**config.mk**
```make
export PLATFORM = asap7
export DESIGN_NAME = fetch_exec_sequencer_flat
export DESIGN_NICKNAME = d
export VERILOG_FILES = /design/src/rtl/fetch_exec_sequencer_if.sv /design/src/rtl/fetch_exec_sequencer.sv /design/src/flat_wrapper.sv
export SDC_FILE = /design/constraint.sdc
export NUM_CORES = 1
export LEC_CHECK = 0
export ABC_AREA = 1
export BUFFER_PORTS_ARGS = -buffer_cell BUFx3_ASAP7_75t_R
export CAP_MARGIN = 20
export CELL_PAD_IN_SITES_DETAIL_PLACEMENT = 1
export CELL_PAD_IN_SITES_GLOBAL_PLACEMENT = 2
export CORE_AREA = 1.5 1.5 11.1 11.3
export CORNER = TC
export DETAILED_ROUTE_END_ITERATION = 12
export DIE_AREA = 0 0 12.6 12.8
export GPL_ROUTABILITY_DRIVEN = 0
export PLACE_DENSITY_LB_ADDON = 0.1
export SYNTH_ARGS = -nofsm -noshare
export SYNTH_HDL_FRONTEND = slang
export SYNTH_SLANG_ARGS = --single-unit
```
**constraint.sdc**
```tcl
# times in ps, capacitances in fF
create_clock -name clk -period 220 [get_ports clk]
set_input_delay 11 -clock clk [delete_from_list [all_inputs] [get_ports clk]]
set_output_delay 11 -clock clk [all_outputs]
set_load 3 [all_outputs]
```
**src/rtl/fetch_exec_sequencer_if.sv**
```systemverilog
// Control-path bus between the fetch/execute sequencer and its memory/datapath side.
// The master side drives start, memory response and exec_done; the slave side is the sequencer.
interface fetch_exec_sequencer_if #(
  parameter int IR_W   = 16,
  parameter int BYTE_W = 8,
  parameter int OPC_W  = 4,
  parameter int T_MAX  = 8
);
  logic                  start;
  logic                  mem_ready;
  logic [BYTE_W-1:0]     mem_rdata;
  logic                  exec_done;
  logic                  mem_rd;
  logic                  pc_inc;
  logic [IR_W-1:0]       ir;
  logic [T_MAX-1:0]      t_onehot;
  logic [2**OPC_W-1:0]   opc_onehot;
  logic                  busy;
  logic                  halted;
  logic                  t_overflow;

  modport master (
    output start, mem_ready, mem_rdata, exec_done,
    input  mem_rd, pc_inc, ir, t_onehot, opc_onehot, busy, halted, t_overflow
  );

  modport slave (
    input  start, mem_ready, mem_rdata, exec_done,
    output mem_rd, pc_inc, ir, t_onehot, opc_onehot, busy, halted, t_overflow
  );
endinterface

```
**src/rtl/fetch_exec_sequencer.sv**
```systemverilog
// Multi-cycle CPU sequencer: byte-wise instruction fetch with ready handshake, one-cycle
// decode and a variable-length execute phase, exposing one-hot T-state and opcode vectors.
module fetch_exec_sequencer #(
  parameter int IR_W   = 16,
  parameter int BYTE_W = 8,
  parameter int OPC_W  = 4,
  parameter int T_MAX  = 8
) (
  input  logic                   clk,
  input  logic                   rst_n,
  fetch_exec_sequencer_if.slave  bus
);
  localparam int NB   = IR_W / BYTE_W;
  localparam int SC_W = (T_MAX > 1) ? $clog2(T_MAX) : 1;
  localparam int FB_W = (NB > 1) ? $clog2(NB) : 1;
  localparam int OH_W = 2**OPC_W;

  typedef enum logic [2:0] {
    S_IDLE,
    S_FETCH,
    S_DECODE,
    S_EXEC,
    S_HALT
  } state_t;

  state_t            state, state_nx;
  logic [SC_W-1:0]   sc, sc_nx;
  logic [FB_W-1:0]   fb, fb_nx;
  logic [IR_W-1:0]   ir_q, ir_nx;
  logic              ovf_q, ovf_nx;
  logic              in_fetch;

  // NOTE: state registers use non-blocking assignments so every flop samples pre-edge values.
  always_ff @(posedge clk or negedge rst_n) begin
    if (!rst_n) begin
      state <= S_IDLE;
      sc    <= '0;
      fb    <= '0;
      ir_q  <= '0;
      ovf_q <= 1'b0;
    end else begin
      state <= state_nx;
      sc    <= sc_nx;
      fb    <= fb_nx;
      ir_q  <= ir_nx;
      ovf_q <= ovf_nx;
    end
  end

  // NOTE: every next-state value is defaulted to its current value first, so no path infers a latch.
  always_comb begin
    state_nx = state;
    sc_nx    = sc;
    fb_nx    = fb;
    ir_nx    = ir_q;
    ovf_nx   = ovf_q;
    unique case (state)
      S_IDLE: begin
        if (bus.start) state_nx = S_FETCH;
      end
      S_FETCH: begin
        // Wait states simply hold everything until memory answers.
        if (bus.mem_ready) begin
          ir_nx[int'(fb)*BYTE_W +: BYTE_W] = bus.mem_rdata;
          sc_nx = sc + SC_W'(1);
          if (fb == FB_W'(NB-1)) begin
            fb_nx    = '0;
            state_nx = S_DECODE;
          end else begin
            fb_nx = fb + FB_W'(1);
          end
        end
      end
      S_DECODE: begin
        if (&ir_q) begin
          state_nx = S_HALT;
        end else begin
          sc_nx    = SC_W'(NB+1);
          state_nx = S_EXEC;
        end
      end
      S_EXEC: begin
        // exec_done takes priority, so the last legal T state can still finish cleanly.
        if (bus.exec_done) begin
          sc_nx    = '0;
          state_nx = S_FETCH;
        end else if (sc == SC_W'(T_MAX-1)) begin
          ovf_nx   = 1'b1;
          state_nx = S_HALT;
        end else begin
          sc_nx = sc + SC_W'(1);
        end
      end
      S_HALT: ;
      default: state_nx = S_IDLE;
    endcase
  end

  assign in_fetch       = (state == S_FETCH);
  assign bus.mem_rd     = in_fetch;
  assign bus.pc_inc     = in_fetch & bus.mem_ready;
  assign bus.ir         = ir_q;
  assign bus.busy       = (state == S_FETCH) || (state == S_DECODE) || (state == S_EXEC);
  assign bus.halted     = (state == S_HALT);
  assign bus.t_overflow = ovf_q;
  assign bus.t_onehot   = bus.busy ? (T_MAX'(1) << sc) : '0;
  assign bus.opc_onehot = ((state == S_DECODE) || (state == S_EXEC))
                          ? (OH_W'(1) << ir_q[IR_W-1 -: OPC_W]) : '0;
endmodule

```
**src/flat_wrapper.sv**
```systemverilog
// flat-port wrapper written by rule: the top's interface ports become plain ports
module fetch_exec_sequencer_flat 
#(
  parameter int IR_W   = 16,
  parameter int BYTE_W = 8,
  parameter int OPC_W  = 4,
  parameter int T_MAX  = 8
)
  (clk, rst_n, bus_start, bus_mem_ready, bus_mem_rdata, bus_exec_done, bus_mem_rd, bus_pc_inc, bus_ir, bus_t_onehot, bus_opc_onehot, bus_busy, bus_halted, bus_t_overflow);
  fetch_exec_sequencer_if #(.IR_W(IR_W), .BYTE_W(BYTE_W), .OPC_W(OPC_W), .T_MAX(T_MAX)) bus_i ();
  input  logic clk;
  input  logic rst_n;
  input wire logic [$bits(bus_i.start)-1:0] bus_start;
  input wire logic [$bits(bus_i.mem_ready)-1:0] bus_mem_ready;
  input wire logic [$bits(bus_i.mem_rdata)-1:0] bus_mem_rdata;
  input wire logic [$bits(bus_i.exec_done)-1:0] bus_exec_done;
  output wire logic [$bits(bus_i.mem_rd)-1:0] bus_mem_rd;
  output wire logic [$bits(bus_i.pc_inc)-1:0] bus_pc_inc;
  output wire logic [$bits(bus_i.ir)-1:0] bus_ir;
  output wire logic [$bits(bus_i.t_onehot)-1:0] bus_t_onehot;
  output wire logic [$bits(bus_i.opc_onehot)-1:0] bus_opc_onehot;
  output wire logic [$bits(bus_i.busy)-1:0] bus_busy;
  output wire logic [$bits(bus_i.halted)-1:0] bus_halted;
  output wire logic [$bits(bus_i.t_overflow)-1:0] bus_t_overflow;
  assign bus_i.start = bus_start;
  assign bus_i.mem_ready = bus_mem_ready;
  assign bus_i.mem_rdata = bus_mem_rdata;
  assign bus_i.exec_done = bus_exec_done;
  assign bus_mem_rd = bus_i.mem_rd;
  assign bus_pc_inc = bus_i.pc_inc;
  assign bus_ir = bus_i.ir;
  assign bus_t_onehot = bus_i.t_onehot;
  assign bus_opc_onehot = bus_i.opc_onehot;
  assign bus_busy = bus_i.busy;
  assign bus_halted = bus_i.halted;
  assign bus_t_overflow = bus_i.t_overflow;
  fetch_exec_sequencer #(.IR_W(IR_W), .BYTE_W(BYTE_W), .OPC_W(OPC_W), .T_MAX(T_MAX)) u_core (.clk(clk), .rst_n(rst_n), .bus(bus_i));
endmodule
```
**asap7_excerpts/config.mk**
```make
# Some lines of asap7/config.mk
# The design's config.mk overrides what is set with ?=.
export DONT_USE_CELLS          = *x1p*_ASAP7* *xp*_ASAP7*
export DONT_USE_CELLS          += SDF* ICG*
export IO_PLACER_H             ?= M4
export IO_PLACER_V             ?= M5
export MIN_ROUTING_LAYER       ?= M2
export MIN_CLK_ROUTING_LAYER   ?= M4
export MAX_ROUTING_LAYER       ?= M7
```
**asap7_excerpts/tech.lef**
```lef
# Some lines of asap7/lef/asap7_tech_1x_201209.lef
LAYER M1
  TYPE ROUTING ;
  DIRECTION VERTICAL ;
  PITCH 0.036 ;
  WIDTH 0.018 ;
END M1
LAYER M2
  TYPE ROUTING ;
  DIRECTION HORIZONTAL ;
  WIDTH 0.018 ;
  PITCH 0.045 0.036 ;
END M2
LAYER M3
  TYPE ROUTING ;
  DIRECTION VERTICAL ;
  PITCH 0.036 ;
  WIDTH 0.018 ;
END M3
LAYER M4
  TYPE ROUTING ;
  DIRECTION HORIZONTAL ;
  PITCH 0.048 ;
  WIDTH 0.024 ;
END M4
LAYER M5
  TYPE ROUTING ;
  DIRECTION VERTICAL ;
  PITCH 0.048 ;
  WIDTH 0.024 ;
END M5
LAYER M6
  TYPE ROUTING ;
  DIRECTION HORIZONTAL ;
  PITCH 0.064 ;
  WIDTH 0.032 ;
END M6
LAYER M7
  TYPE ROUTING ;
  DIRECTION VERTICAL ;
  PITCH 0.064 ;
  WIDTH 0.032 ;
  TYPE ROUTING ;
  DIRECTION VERTICAL ;
END M7
# Some lines of asap7/lef/asap7sc7p5t_28_R_1x_220121a.lef
SITE asap7sc7p5t
  CLASS CORE ;
  SIZE 0.054 BY 0.270 ;
END asap7sc7p5t
```
**asap7_excerpts/setRC.tcl**
```tcl
# Some lines of asap7/setRC.tcl
# Resistance in kohm and capacitance in fF, per um of wire. Final timing uses extracted values instead.
set_layer_rc -layer M2 -resistance 4.62311E-02 -capacitance 1.84542E-01
set_layer_rc -layer M3 -resistance 3.63251E-02 -capacitance 1.53955E-01
set_layer_rc -layer M4 -resistance 2.03083E-02 -capacitance 1.89434E-01
set_layer_rc -layer M5 -resistance 1.93005E-02 -capacitance 1.71593E-01
set_layer_rc -layer M6 -resistance 1.18619E-02 -capacitance 1.76146E-01
set_layer_rc -layer M7 -resistance 1.25311E-02 -capacitance 1.47030E-01
set_wire_rc -signal -resistance 3.23151E-02 -capacitance 1.73323E-01
set_wire_rc -clock -resistance 5.13971E-02 -capacitance 1.44549E-01
```
**asap7_excerpts/cells.lib**
```liberty
/* An excerpt, not the whole library; the values are those that the flow read. Cells: for some kinds
   of gate, the type with the most total area after synthesis of run 1. Some cells of the worst
   setup path after layout of run 1 are included. Some of that path's arcs have their delay table,
   in full. Further tables are examples, with their first few index points only. Units and nominal
   conditions, the same in each file, are given once. Other cells, attributes and tables are
   omitted. */
/* asap7/lib/NLDM/asap7sc7p5t_AO_RVT_TT_nldm_211120.lib.gz */
library (asap7sc7p5t_AO_RVT_TT_nldm_211120) {
  delay_model : table_lookup;
  capacitive_load_unit (1,ff);
  leakage_power_unit : "1pW";
  time_unit : "1ps";
  voltage_unit : "1V";
  nom_temperature : 25;
  nom_voltage : 0.7;
  operating_conditions (PVT_0P7V_25C) {
    process : 1;
    temperature : 25;
    voltage : 0.7;
  }
  cell (AO21x1_ASAP7_75t_R) {
    area : 0.08748;
    leakage_power () {
      value : 121.333;
    }
    pin (Y) {
      direction : output;
      function : "(A1 * A2) + (B)";
      max_capacitance : 46.08;
    }
    pin (A1) {
      direction : input;
      capacitance : 0.556025;
    }
    pin (A2) {
      direction : input;
      capacitance : 0.57002;
    }
    pin (B) {
      direction : input;
      capacitance : 0.570737;
    }
  }
}
/* asap7/lib/NLDM/asap7sc7p5t_SEQ_RVT_TT_nldm_220123.lib */
library (asap7sc7p5t_SEQ_RVT_TT_nldm_220123) {
  lu_table_template (delay_template_7x7) {
    variable_1 : input_net_transition;
    variable_2 : total_output_net_capacitance;
  }
  power_lut_template (passive_power_template_7x1) {
    variable_1 : input_transition_time;
  }
  cell (DFFASRHQNx1_ASAP7_75t_R) {
    area : 0.37908;
    leakage_power () {
      value : 288.555;
    }
    pin (QN) {
      direction : output;
      function : "IQN";
      max_capacitance : 46.08;
      timing () {
        related_pin : "CLK";
        timing_sense : non_unate;
        timing_type : rising_edge;
        cell_fall (delay_template_7x7) {
          index_1 ("5, 10, 20, 40, 80, 160, 320");
          index_2 ("0.72, 1.44, 2.88, 5.76, 11.52, 23.04, 46.08");
          values ( \
            "52.3163, 58.133, 67.2161, 80.6453, 102.26, 141.037, 216.121", \
            "54.0278, 59.8579, 68.9454, 82.3745, 103.994, 142.767, 217.848", \
            "57.3852, 63.2169, 72.3062, 85.7377, 107.359, 146.133, 221.215", \
            "63.0432, 68.8819, 77.9739, 91.4094, 113.046, 151.79, 226.828", \
            "71.2421, 77.1001, 86.1947, 99.6339, 121.274, 160.028, 235.072", \
            "82.509, 88.3227, 97.4044, 110.844, 132.466, 171.227, 246.26", \
            "97.6352, 103.419, 112.47, 125.896, 147.549, 186.348, 261.403" \
          );
        }
      }
    }
    pin (CLK) {
      direction : input;
      capacitance : 0.462899;
      internal_power () {
        when : "(!D * !RESETN * !SETN * !QN)";
        rise_power (passive_power_template_7x1) {
          index_1 ("5, 10, 20");
          values ( \
            "0.267014, 0.264108, 0.259228" \
          );
        }
      }
    }
    pin (D) {
      direction : input;
      capacitance : 0.561679;
    }
    pin (RESETN) {
      direction : input;
      capacitance : 0.73979;
    }
    pin (SETN) {
      direction : input;
      capacitance : 1.07945;
    }
    ff (IQN,IQNN) {
      clear : "!SETN";
      clocked_on : "CLK";
      next_state : "!D";
      preset : "!RESETN";
    }
  }
}
/* asap7/lib/NLDM/asap7sc7p5t_SIMPLE_RVT_TT_nldm_211120.lib.gz */
library (asap7sc7p5t_SIMPLE_RVT_TT_nldm_211120) {
  lu_table_template (delay_template_7x7_x1) {
    variable_1 : input_net_transition;
    variable_2 : total_output_net_capacitance;
  }
  cell (AND3x1_ASAP7_75t_R) {
    area : 0.08748;
    leakage_power () {
      value : 100.76;
    }
    pin (Y) {
      direction : output;
      function : "(A * B * C)";
      max_capacitance : 46.08;
    }
    pin (A) {
      direction : input;
      capacitance : 0.589755;
    }
    pin (B) {
      direction : input;
      capacitance : 0.553015;
    }
    pin (C) {
      direction : input;
      capacitance : 0.55229;
    }
  }
  cell (NOR2x1_ASAP7_75t_R) {
    area : 0.08748;
    leakage_power () {
      value : 82.0628;
    }
    pin (Y) {
      direction : output;
      function : "(!A * !B)";
      max_capacitance : 46.08;
    }
    pin (A) {
      direction : input;
      capacitance : 1.00136;
    }
    pin (B) {
      direction : input;
      capacitance : 1.01718;
    }
  }
  cell (NOR3x2_ASAP7_75t_R) {
    area : 0.2916;
    pin (Y) {
      direction : output;
      function : "(!A * !B * !C)";
      max_capacitance : 92.16;
      timing () {
        related_pin : "B";
        timing_sense : negative_unate;
        timing_type : combinational;
        cell_fall (delay_template_7x7_x1) {
          index_1 ("5, 10, 20, 40, 80, 160, 320");
          index_2 ("1.44, 2.88, 5.76, 11.52, 23.04, 46.08, 92.16");
          values ( \
            "10.6934, 13.2169, 18.0831, 27.6316, 46.542, 84.2516, 159.557", \
            "12.3146, 14.8671, 19.7299, 29.3453, 48.2533, 85.8795, 161.213", \
            "15.594, 18.2347, 23.1559, 32.7331, 51.7101, 89.3032, 164.609", \
            "20.7118, 24.1255, 30.0652, 39.98, 58.4802, 96.2762, 171.689", \
            "27.6613, 32.4881, 40.3157, 53.0198, 73.2638, 111.068, 186.024", \
            "37.7985, 44.1022, 54.3031, 71.8935, 98.6224, 140.036, 214.932", \
            "52.3274, 60.7868, 74.9478, 98.3399, 134.583, 189.674, 274.251" \
          );
        }
      }
    }
    pin (A) {
      direction : input;
      capacitance : 2.66285;
    }
    pin (B) {
      direction : input;
      capacitance : 2.60414;
    }
    pin (C) {
      direction : input;
      capacitance : 2.40228;
    }
  }
}
```
---- The excerpt's cells in the synthesized netlist of run 1 ----
instances and area
  library cell                   count  area (sq um)
  DFFASRHQNx1                    24     9.098
  NOR2x1                         47     4.112
  AND3x1                         17     1.487
  AO21x1                         15     1.312
  NOR3x2                         1      0.292
  types not in the excerpt (21)  94     8.719
  all cells                      198    25.019

---- Worst setup path after layout of run 1, arc by arc ----
Extracted parasitics: loads include the wires, and delays are computed at the effective capacitance, not at the whole load.
launch
  path type ............................... register to register
  launch clock arrival .................... 48.1 ps
arcs
  library cell  timing arc  transitions  input wire delay (ps)  input slew (ps)  load (fF)  arc delay (ps)  arrival at the output (ps)
  DFFASRHQNx1   CLK->QN     rise->fall   0.0                    39.6             3.67       81.4            129.5
  INVx4         A->Y        fall->rise   0.2                    44.4             2.77       15.2            145.0
  BUFx3         A->Y        rise->rise   0.1                    17.2             1.36       19.3            164.4
  BUFx6f        A->Y        rise->rise   0.1                    8.6              1.42       14.7            179.3
  BUFx6f        A->Y        rise->rise   0.1                    6.4              5.10       16.9            196.3
  NOR3x2        B->Y        rise->fall   0.3                    12.0             3.25       16.1            212.6
  AND3x4        A->Y        fall->fall   0.4                    21.3             4.92       31.2            244.2
  BUFx12f       A->Y        fall->fall   0.9                    16.7             18.17      21.6            266.7
  NOR2x1        B->Y        fall->rise   7.0                    28.7             0.63       13.2            287.0
  AO21x1        B->Y        rise->rise   0.0                    15.3             0.65       16.8            303.8
end of the path
  arrival time ............................ 303.8 ps
  data required time ...................... 254.4 ps
  setup slack ............................. -49.4 ps

==> results of run 1 <==
## power by group through the flow
stage	Combinational [mW]	Clock [mW]	Sequential (mW)
4_1_cts	0.947	0.0543	0.266
3_5_place_dp	0.811	0	0.271
6_report	1.01	0.0519	0.267
3_3_place_gp	0.814	0	0.270
2_1_floorplan	0.516	0	0.285
5_1_grt	1.06	0.0573	0.272
## cells by family (layout without fill, tap and decap cells)
group                  Yosys count  in the layout  synth area share [%]
buffers and inverters           40            173                 10.55
other                            1             24                0.1748
XOR/XNOR                         2              2                 1.282
flip-flops                      24             24                 36.36
AO/OA/AOI/OAI                   30             30                 12.12
AND/OR/NAND/NOR                101            102                 39.51
## worst paths after layout
check / startpoint / end / slack [ps] / cells after the start
worst max-delay path: u_core.state[1] / u_core.bus.ir[0] / -49 / 9
worst min-delay path: rst_n / u_core.bus.ir[3] / 0.6 / 3
worst max register to register: u_core.state[1] / u_core.bus.ir[0] / -49 / 9
worst min register to register: u_core.bus.t_overflow / u_core.bus.t_overflow / 54 / 1
max in group asynchronous: rst_n / u_core.fb / 191 / 3
min in group clk: bus_exec_done / u_core.state[0] / 7 / 5
## per-stage QoR
stage                     setup TNS, ps  std cells  instance area [µm²]  setup slack, ps
after floorplan                  -242.8        221                26.43           -20.75
after global placement           -202.7        382                36.26           -11.88
after detailed placement         -244.9        382                36.26           -13.91
after CTS                         -1733        419                41.71           -50.70
after global routing              -2414        425                43.51           -59.92
final                             -1853        425                43.51           -49.42
## layer usage
layer | vias up | share of wire [%]
M7 | - | 0
M6 | 0 | 0
M5 | 0 | 3.5
M4 | 31 | 6.0
M3 | 84 | 49
M2 | 1209 | 42
M1 | 913 | -
## area by class of cell
type | count | area (µm²)
fillers | 648 | 46.82
multi-input cells | 134 | 15.67
repair buffers | 139 | 13.78
flip-flops and latches | 24 | 9.098
well taps | 70 | 2.041
inverters | 31 | 1.648
tie cells | 24 | 1.050
clock buffers | 3 | 0.2187
## cell usage after synthesis, drive strengths merged (2+ instances only)
master	count
NOR2	48
INV	31
DFFASRHQN	24
AND3	17
AO21	17
NAND2	15
AOI21	11
BUF	9
NAND3	6
AND2	5
AND4	4
AND5	3
NOR3	3
OAI21	2
## registers in the layout (all words and copies together), names as in the netlist
signal / cells
u_core.bus.ir: 16
u_core.bus.t_overflow: 1
u_core.fb: 1
u_core.sc: 3
u_core.state: 3
## tightest hold or removal path: stages
cell and delay (ps):
BUFx2_ASAP7_75t_R 13, BUFx3_ASAP7_75t_R 14, BUFx2_ASAP7_75t_R 52
## what timing repair did
action                                 4_1_cts  5_1_grt
setup endpoints to repair                   51       55
hold buffers                                19        0
setup buffers                               13        7
pin swaps                                   24       11
endpoints found under the hold margin       41        0
gates cloned                                 2        0
resized for setup                           40       27
==> flow_summary.ini, run 1 <==
[yosys]
yosysUniqueCellTypes = 26
synth.area.top_cells = DFFASRHQNx1_ASAP7_75t_R (36%), NOR2x1_ASAP7_75t_R (16%), AND3x1_ASAP7_75t_R (5.9%), AO21x1_ASAP7_75t_R (5.2%), AOI21x1_ASAP7_75t_R (5.1%)
summed_instance_area_of_the_synthesized_netlist_um2 = 25.02
synthDominantAreaCellType = DFFASRHQNx1_ASAP7_75t_R
ys.warnings.count = 1
yosys_most_used_dff = DFFASRHQNx1_ASAP7_75t_R
async_reset_ff_share_pct = 100.0
syn_avg_cell_area_um2 = 0.1264
synth_largest_type_area_fraction_pct = 36.36
ys_ff_latch = 24
synth.yosys.seq_area_share_pct = 36.36
synthCells = 198

[power]
power_leakage_nw = 39.73
comb_power_share_pct = 76.0
seq_power_share_pct = 20.1
netSwitchingFraction_pct = 44.36
irDropWorstVdd_mv = 7.876
report.power.total_mw = 1.329
power.net_switching_uw = 589.6
p_clk_share_pct = 3.9
power_report.internal_total_uw = 739.4
power_per_cell_area_nw_per_um2 = 30550

[cells_and_area]
final_cell_mix = BUFx3_ASAP7_75t_R (91), NOR2x1_ASAP7_75t_R (33), BUFx6f_ASAP7_75t_R (26)
finalNetCount = 370
share_of_cells_above_drive_strength_1_pct = 53.80
antenna_cells_inserted = 0
layout_commonest_cell = BUFx3_ASAP7_75t_R
syn_to_final_growth_pct = 73.89
final_util_pct = 48.17

[sta]
drv_slew = 0
finalHoldViolCount = 0
timing.final.crit_share_pct = 122.5
worst_slew_pin_tran_ps = 108.6
achievable-frequency_mhz = 3712
setup-violations-final = 52
finalHoldWorstSlack_ps = 0.5882
slew_headroom_pct = 66.07
fin_skew_ps = 4.546
final.setup.worst_slack_ps = -49.42
grt_setup_unrepaired = yes
final_period_minus_worst_setup_slack_ps = 269.4

[drt]
drc_errors = 0
m3WireLength_um = 334
m4_length_um = 41
totalWireLength_um = 688
dr.pass1.iters = 2
drt_iter0_markers = 25
detail_route.wl_per_cell_um = 1.619
via_count = 2237
route.layer.m2.wl_um = 288
final_antenna_net_count = 0
via_per_inst = 5.264

[worst_setup_path]
worst_path_dominant_cell_family = buffers and inverters
endpoint_kind = flip-flop
start_to_end_type_of_the_worst_setup_path = flip-flop to flip-flop
cp_cell_sequence = INVx4 -> BUFx3 -> BUFx6f -> BUFx6f -> NOR3x2 -> AND3x4 -> BUFx12f -> NOR2x1 -> AO21x1
critical_path_buf_inv_count = 5
critical_path.slowest_cell = DFFASRHQNx1_ASAP7_75t_R
worst_ep_required_time_ps = 254
worst_path_largest_cell_delay_ps = 81
path_max_fanout = 8
start_kind = flip-flop
timing.critical_path.mode_cell = BUFx6f_ASAP7_75t_R
arrival_ps = 304

[global_route]
grt_pass1_vias = 2312
global_route.overflow_total = 0
grt_start_max_net_pins = 25
gr-usage-m2_pct = 11.82
use_m4_pct = 1.765
track_usage_pct = 5.254
grt_pass1_wl_um = 1121
global_route.peak_usage_layer = M2
grt.m3_usage_pct = 10.59

[floorplan]
floorplan.die.width_um = 12.60
initial_util_pct = 27.70
die_area_um2 = 161.3
core_region_area_um2 = 90.32
num_io_pins = 58
rows = 35
fp.dieH_um = 12.80

[job]
maxCapViolCount = 0

[status]
result_of_the_run = finished, violations left
failing_checks = setup timing

[clock_network]
tritoncts_num_sinks = 24
ctsLongestPathBuffers = 2
clock_buffer_count_from_cts = 3
number_of_levels_the_h_tree_was_split_into = 1
cts_tree = done
clkLatencyLatePin_ps = 49
ctsRootBufferMaster = BUFx2_ASAP7_75t_R
path_clk_slew_ps = 40

[placed_design]
dp_hpwl_um = 511.6
placement.io_buffers = 57

[hold_path]
path_type_of_the_worst_min_delay_path = input pin to async pin
No activity file was read; power rests on OpenSTA's default activity.
==> run 2: changes to the inputs <==
- CORE_AREA: 1.5 1.5 11.1 11.3 -> 1 1 10.6 10.8
- DIE_AREA: 0 0 12.6 12.8 -> 0 0 11.6 11.8
- HOLD_SLACK_MARGIN: default -> 2.0
==> run 2 against run 1 <==
Against the previous run: the flow still finishes with violations (setup timing); combinational power hardly changed; global-route usage increased by 0.95 points; clock-buffer cell count is the same; setup slack got worse by 1.3 ps; cell area rose by 0.27%.
==> flow_summary.ini, run 2 (same netlist as run 1, synthesis figures left out) <==
[cells_and_area]
largest_register_ff_count = 16
finalNetCount = 373
regArea_um2 = 9.098
layout_commonest_cell = BUFx3_ASAP7_75t_R
antenna_cells_inserted = 0
final_cell_mix = BUFx3_ASAP7_75t_R (95), NOR2x1_ASAP7_75t_R (34), BUFx2_ASAP7_75t_R (26)
final_cell_area_um2 = 43.62
multiInputGateArea_um2 = 15.88
share_of_cells_above_drive_strength_1_pct = 54.60
syn_to_final_growth_pct = 74.36
nFillCells = 672

[worst_setup_path]
worst_path_largest_cell_delay_ps = 80
arrival_ps = 260
path_max_fanout = 3
worst_ep_required_time_ps = 209
start_to_end_type_of_the_worst_setup_path = flip-flop to output port
cp_cell_sequence = BUFx3 -> NAND2x2 -> NAND2x2 -> NOR2x1 -> AND3x1 -> BUFx3
start_kind = flip-flop
endpoint_kind = output port
critical_path.slowest_cell = DFFASRHQNx1_ASAP7_75t_R

[clock_network]
clock_buffer_count_from_cts = 3
number_of_levels_the_h_tree_was_split_into = 1
ctsLongestPathBuffers = 2
path_clk_slew_ps = 45
cts_tree = done
tritoncts_num_sinks = 24
clkLatencyLatePin_ps = 51
ctsRootBufferMaster = BUFx2_ASAP7_75t_R

[drt]
route.layer.m2.wl_um = 263
via_per_inst = 5.306
detail_route.wl_per_cell_um = 1.552
top_layer_used = M5
final_antenna_net_count = 0
drt_iter0_markers = 22
via_count = 2287
drc_errors = 0
totalWireLength_um = 669
m4_length_um = 39
dr.pass1.iters = 3
m3WireLength_um = 343

[status]
result_of_the_run = finished, violations left
failing_checks = setup timing

[sta]
setup_tns_ps = -1766
final.setup.worst_slack_ps = -50.69
setup-violations-final = 51
finalHoldViolCount = 0
achievable-frequency_mhz = 3694
drv_slew = 0
final_period_minus_worst_setup_slack_ps = 270.7
slew_headroom_pct = 65.96
worst_slew_pin_tran_ps = 108.9
timing.final.crit_share_pct = 123.0
fin_skew_ps = 4.748
grt_setup_unrepaired = yes

[power]
report.power.total_mw = 1.314
irDropWorstVdd_mv = 6.784
power_per_cell_area_nw_per_um2 = 30110
power_leakage_nw = 39.25

[global_route]
global_route.overflow_total = 0
grt_pass1_wl_um = 1098
grt_pass1_vias = 2327
track_usage_pct = 6.209
grt_start_max_net_pins = 25

[job]
maxCapViolCount = 0

[placed_design]
placement.cell_area_um2 = 36.55
dp_hpwl_um = 486.7
placement.io_buffers = 57

[floorplan]
initial_util_pct = 26.93
fp.dieH_um = 11.80
num_io_pins = 58
rows = 36
floorplan.die.width_um = 11.60
core_region_area_um2 = 92.90
die_area_um2 = 136.9

[hold_path]
path_type_of_the_worst_min_delay_path = input pin to flip-flop
## run 2: timing repair
| action | CTS | global route |
|---|---|---|
| setup endpoints to repair | 52 | 55 |
| cloned | 2 | 0 |
| gates resized for setup | 47 | 11 |
| hold buffers | 21 | 2 |
| endpoints found under the hold margin | 43 | 4 |
| pin swaps | 27 | 16 |
| setup buffers | 16 | 1 |
## run 2: worst max-delay path, delay by kind of cell, from the launching register on
kind                   cells  cell delay, ps
DFF                        1              80
buffers and inverters      2              51
and+or+nand+nor            4              75
## run 2: area by class of cell
cell class                 instances  area share (%)
clock buffer                       3          0.5013
clock inverter                     1          0.1671
sequential                        24           20.86
timing repair buffer             142           31.12
inverter                          31           3.743
multi-input combinational        134           36.40
tie                               24           2.406
tap                               72           4.813
## run 2: path summary, 6_finish.rpt
| kind | startpoint | endpoint | slack [ps] | cells past startpoint |
|---|---|---|---|---|
| max reg2reg | u_core.state[2] | u_core.bus.ir[3] | -42 | 9 |
| max in group asynchronous | rst_n | u_core.bus.t_overflow | 178 | 4 |
| min | bus_mem_rdata[2] | u_core.bus.ir[2] | 5 | 4 |
| max | u_core.state[1] | bus_t_onehot[5] | -51 | 6 |
| min reg2reg | u_core.bus.t_overflow | u_core.bus.t_overflow | 54 | 1 |
| min in group asynchronous | rst_n | u_core.bus.ir[1] | 12 | 4 |
## run 2: power by group
| group | leakage, nW | switching [mW] | internal, mW | total, mW |
|---|---|---|---|---|
| combinational | 34.8 | 0.500 | 0.490 | 0.990 |
| clock | 0.281 | 0.0433 | 0.0162 | 0.0595 |
| sequential | 4.20 | 0.0481 | 0.216 | 0.265 |
## run 2: layer usage
layer  GRT usage, %  vias to the layer above
M7                0                        -
M6                0                        0
M5            1.502                        0
M4            1.716                       36
M3            13.39                       88
M2            13.50                     1243
M1                -                      920
## run 2: stage by stage
stage | cells | utilization [%] | setup WS (ps) | hold WS, ps
2_1_floorplan | 221 | - | -20.75 | -10.16
3_3_place_gp | 386 | 39.34 | -11.96 | 22.99
3_5_place_dp | 386 | 39.34 | -12.45 | 22.34
4_1_cts | 429 | 46.31 | -53.59 | 2.686
5_1_grt | 431 | 46.96 | -62.01 | 2.024
6_report | 431 | 46.96 | -50.69 | 4.706
==> run 3: changes to the inputs <==
- clock period: 220 -> 330 ps (I/O delays scaled with it)
==> run 3 against run 2 <==
Against the previous run: the run now ends clean; first-iteration DRC count up 86%; cell area down 20%; sequential cell count unchanged; clock power down 34%; sequential share of layout area up 5.3 points; highest routed layer unchanged; die area unchanged; combinational power down 56%; clock-buffer cell count unchanged; largest cell class unchanged; setup slack better by 70 ps.
==> flow_summary.ini, run 3 (same netlist as run 1, synthesis figures left out) <==
[status]
result_of_the_run = finished, final reports clean

[worst_setup_path]
timing.reg2reg.setup_slack_ps = 65
worst_path_dominant_cell_family = simple AND/OR/NAND/NOR gates
timing.rr.end = u_core.bus.ir[11]
worst_path_largest_cell_delay_ps = 90
start_to_end_type_of_the_worst_setup_path = flip-flop to output port
timing.critical_path.mode_cell = NAND2x1_ASAP7_75t_R
path_max_fanout = 4
arrival_ps = 294
cp_cell_sequence = NAND2x1 -> NAND2x1 -> NOR2x1 -> AND3x1 -> BUFx3
critical_path_buf_inv_count = 1
endpoint_kind = output port
r2r-start = u_core.state[0]
cp-startpoint = u_core.state[0]
start_kind = flip-flop
setup.worst_path.end = bus_t_onehot[0]
worst_ep_required_time_ps = 314
worst-r2r-cell-count = 5
critical_path.slowest_cell = DFFASRHQNx1_ASAP7_75t_R
critical_path_depth = 5

[clock_network]
number_of_levels_the_h_tree_was_split_into = 1
tritoncts_num_sinks = 24
ctsRootBufferMaster = BUFx2_ASAP7_75t_R
ctsLongestPathBuffers = 2
cts_tree = done
clkLatencyLatePin_ps = 52
clock_buffer_count_from_cts = 3
path_clk_slew_ps = 45

[drt]
detail_route.wl_per_cell_um = 1.572
final_antenna_net_count = 0
m3WireLength_um = 301
drt_iter0_markers = 41
route.layer.m2.wl_um = 225
via_count = 1992
dr.pass1.iters = 2
via_per_inst = 5.298
m4_length_um = 29
totalWireLength_um = 591
drc_errors = 0

[global_route]
grt_pass1_wl_um = 966
gr-usage-m2_pct = 11.44
grt.m3_usage_pct = 11.66
grt_pass1_vias = 2042
track_usage_pct = 5.479
use_m4_pct = 1.338
grt_start_max_net_pins = 25
global_route.peak_usage_layer = M3
global_route.overflow_total = 0

[power]
irDropWorstVdd_mv = 3.239
power_per_cell_area_nw_per_um2 = 19180
report.power.total_uw = 666.2
power_leakage_nw = 25.93

[cells_and_area]
largest_register_ff_count = 16
final_cell_area_um2 = 34.73
finalNetCount = 318
antenna_cells_inserted = 0
final_cell_mix = BUFx3_ASAP7_75t_R (65), NOR2x1_ASAP7_75t_R (47), INVx1_ASAP7_75t_R (28)
syn_to_final_growth_pct = 38.81
layout_commonest_cell = BUFx3_ASAP7_75t_R
share_of_cells_above_drive_strength_1_pct = 35.20

[sta]
final.setup.worst_slack_ps = 19.08
final_period_minus_worst_setup_slack_ps = 310.9
finalHoldWorstSlack_ps = 9.703
slew_headroom_pct = 66.66
achievable-frequency_mhz = 3216
drv_slew = 0
finalHoldViolCount = 0
fin_skew_ps = 5.115
setup_tns_ps = 0
grt_setup_unrepaired = no
setup-violations-final = 0
worst_slew_pin_tran_ps = 106.7
timing.final.crit_share_pct = 94.22

[placed_design]
dp_hpwl_um = 471.5
placement.cell_area_um2 = 32.50
placement.io_buffers = 57
dp_worst_setup_slack_ps = 63.51

[floorplan]
num_io_pins = 58
fp.dieH_um = 11.80
floorplan.die.width_um = 11.60
rows = 36
initial_util_pct = 26.93
die_area_um2 = 136.9
core_region_area_um2 = 92.90

[job]
maxCapViolCount = 0

[hold_path]
holdPathStages = 4
min-delay-start = bus_mem_rdata[1]
path_type_of_the_worst_min_delay_path = input pin to flip-flop
[run 3: changes by cell type in the layout (fill, tap and decap cells not counted), sizes merged]
cell  delta
NOR2     -1
BUF     -54
[run 3: area by class of cell]
cell class,instances,area [µm²]
Clock inverter,1,0.07290
Timing Repair Buffer,88,7.436
Inverter,31,1.516
Multi-Input combinational cell,133,13.24
Clock buffer,3,0.2187
Tie cell,24,1.050
Tap cell,72,2.100
Sequential cell,24,9.098
Fill cell,628,58.17
[run 3: repair_timing]
item | CTS | global route
hold buffers | 22 | 0
hold endpoints to repair | 42 | 0
setup buffers | 2 | 1
cloned | 0 | 0
pin swaps | 0 | 0
endpoints found under the setup margin | 6 | 3
resized for setup | 0 | 1
[run 3: worst min-delay path, stage by stage]
cell and delay, ps:
BUFx2_ASAP7_75t_R 15, BUFx3_ASAP7_75t_R 16, BUFx2_ASAP7_75t_R 18, AO21x1_ASAP7_75t_R 20
[run 3: report_power, final]
group          switching (mW)  internal, mW  total, mW
combinational           0.245         0.187      0.433
clock                  0.0284        0.0108     0.0392
sequential             0.0499         0.144      0.194
[run 3: how the worst min path moves through the flow]
stage | endpoint | slack, ps
global placement | u_core.bus.ir[1] | 27
floorplan | u_core.bus.ir[0] | -5
detailed placement | u_core.bus.ir[2] | 27
finish | u_core.bus.ir[1] | 10
CTS | u_core.bus.ir[1] | 7
global route | u_core.bus.ir[3] | 6
[run 3: metrics by stage]
stage,instances,util (%)
after global routing,376,37.38
after global placement,347,34.98
after CTS,375,37.27
after floorplan,221,-
after detailed placement,347,34.98
final,376,37.38
[run 3: metal layers]
layer	vias up	share of wire, %
M5	0	5.9
M1	812	-
M7	-	0
M4	37	4.9
M6	0	0
M3	78	51
M2	1065	38
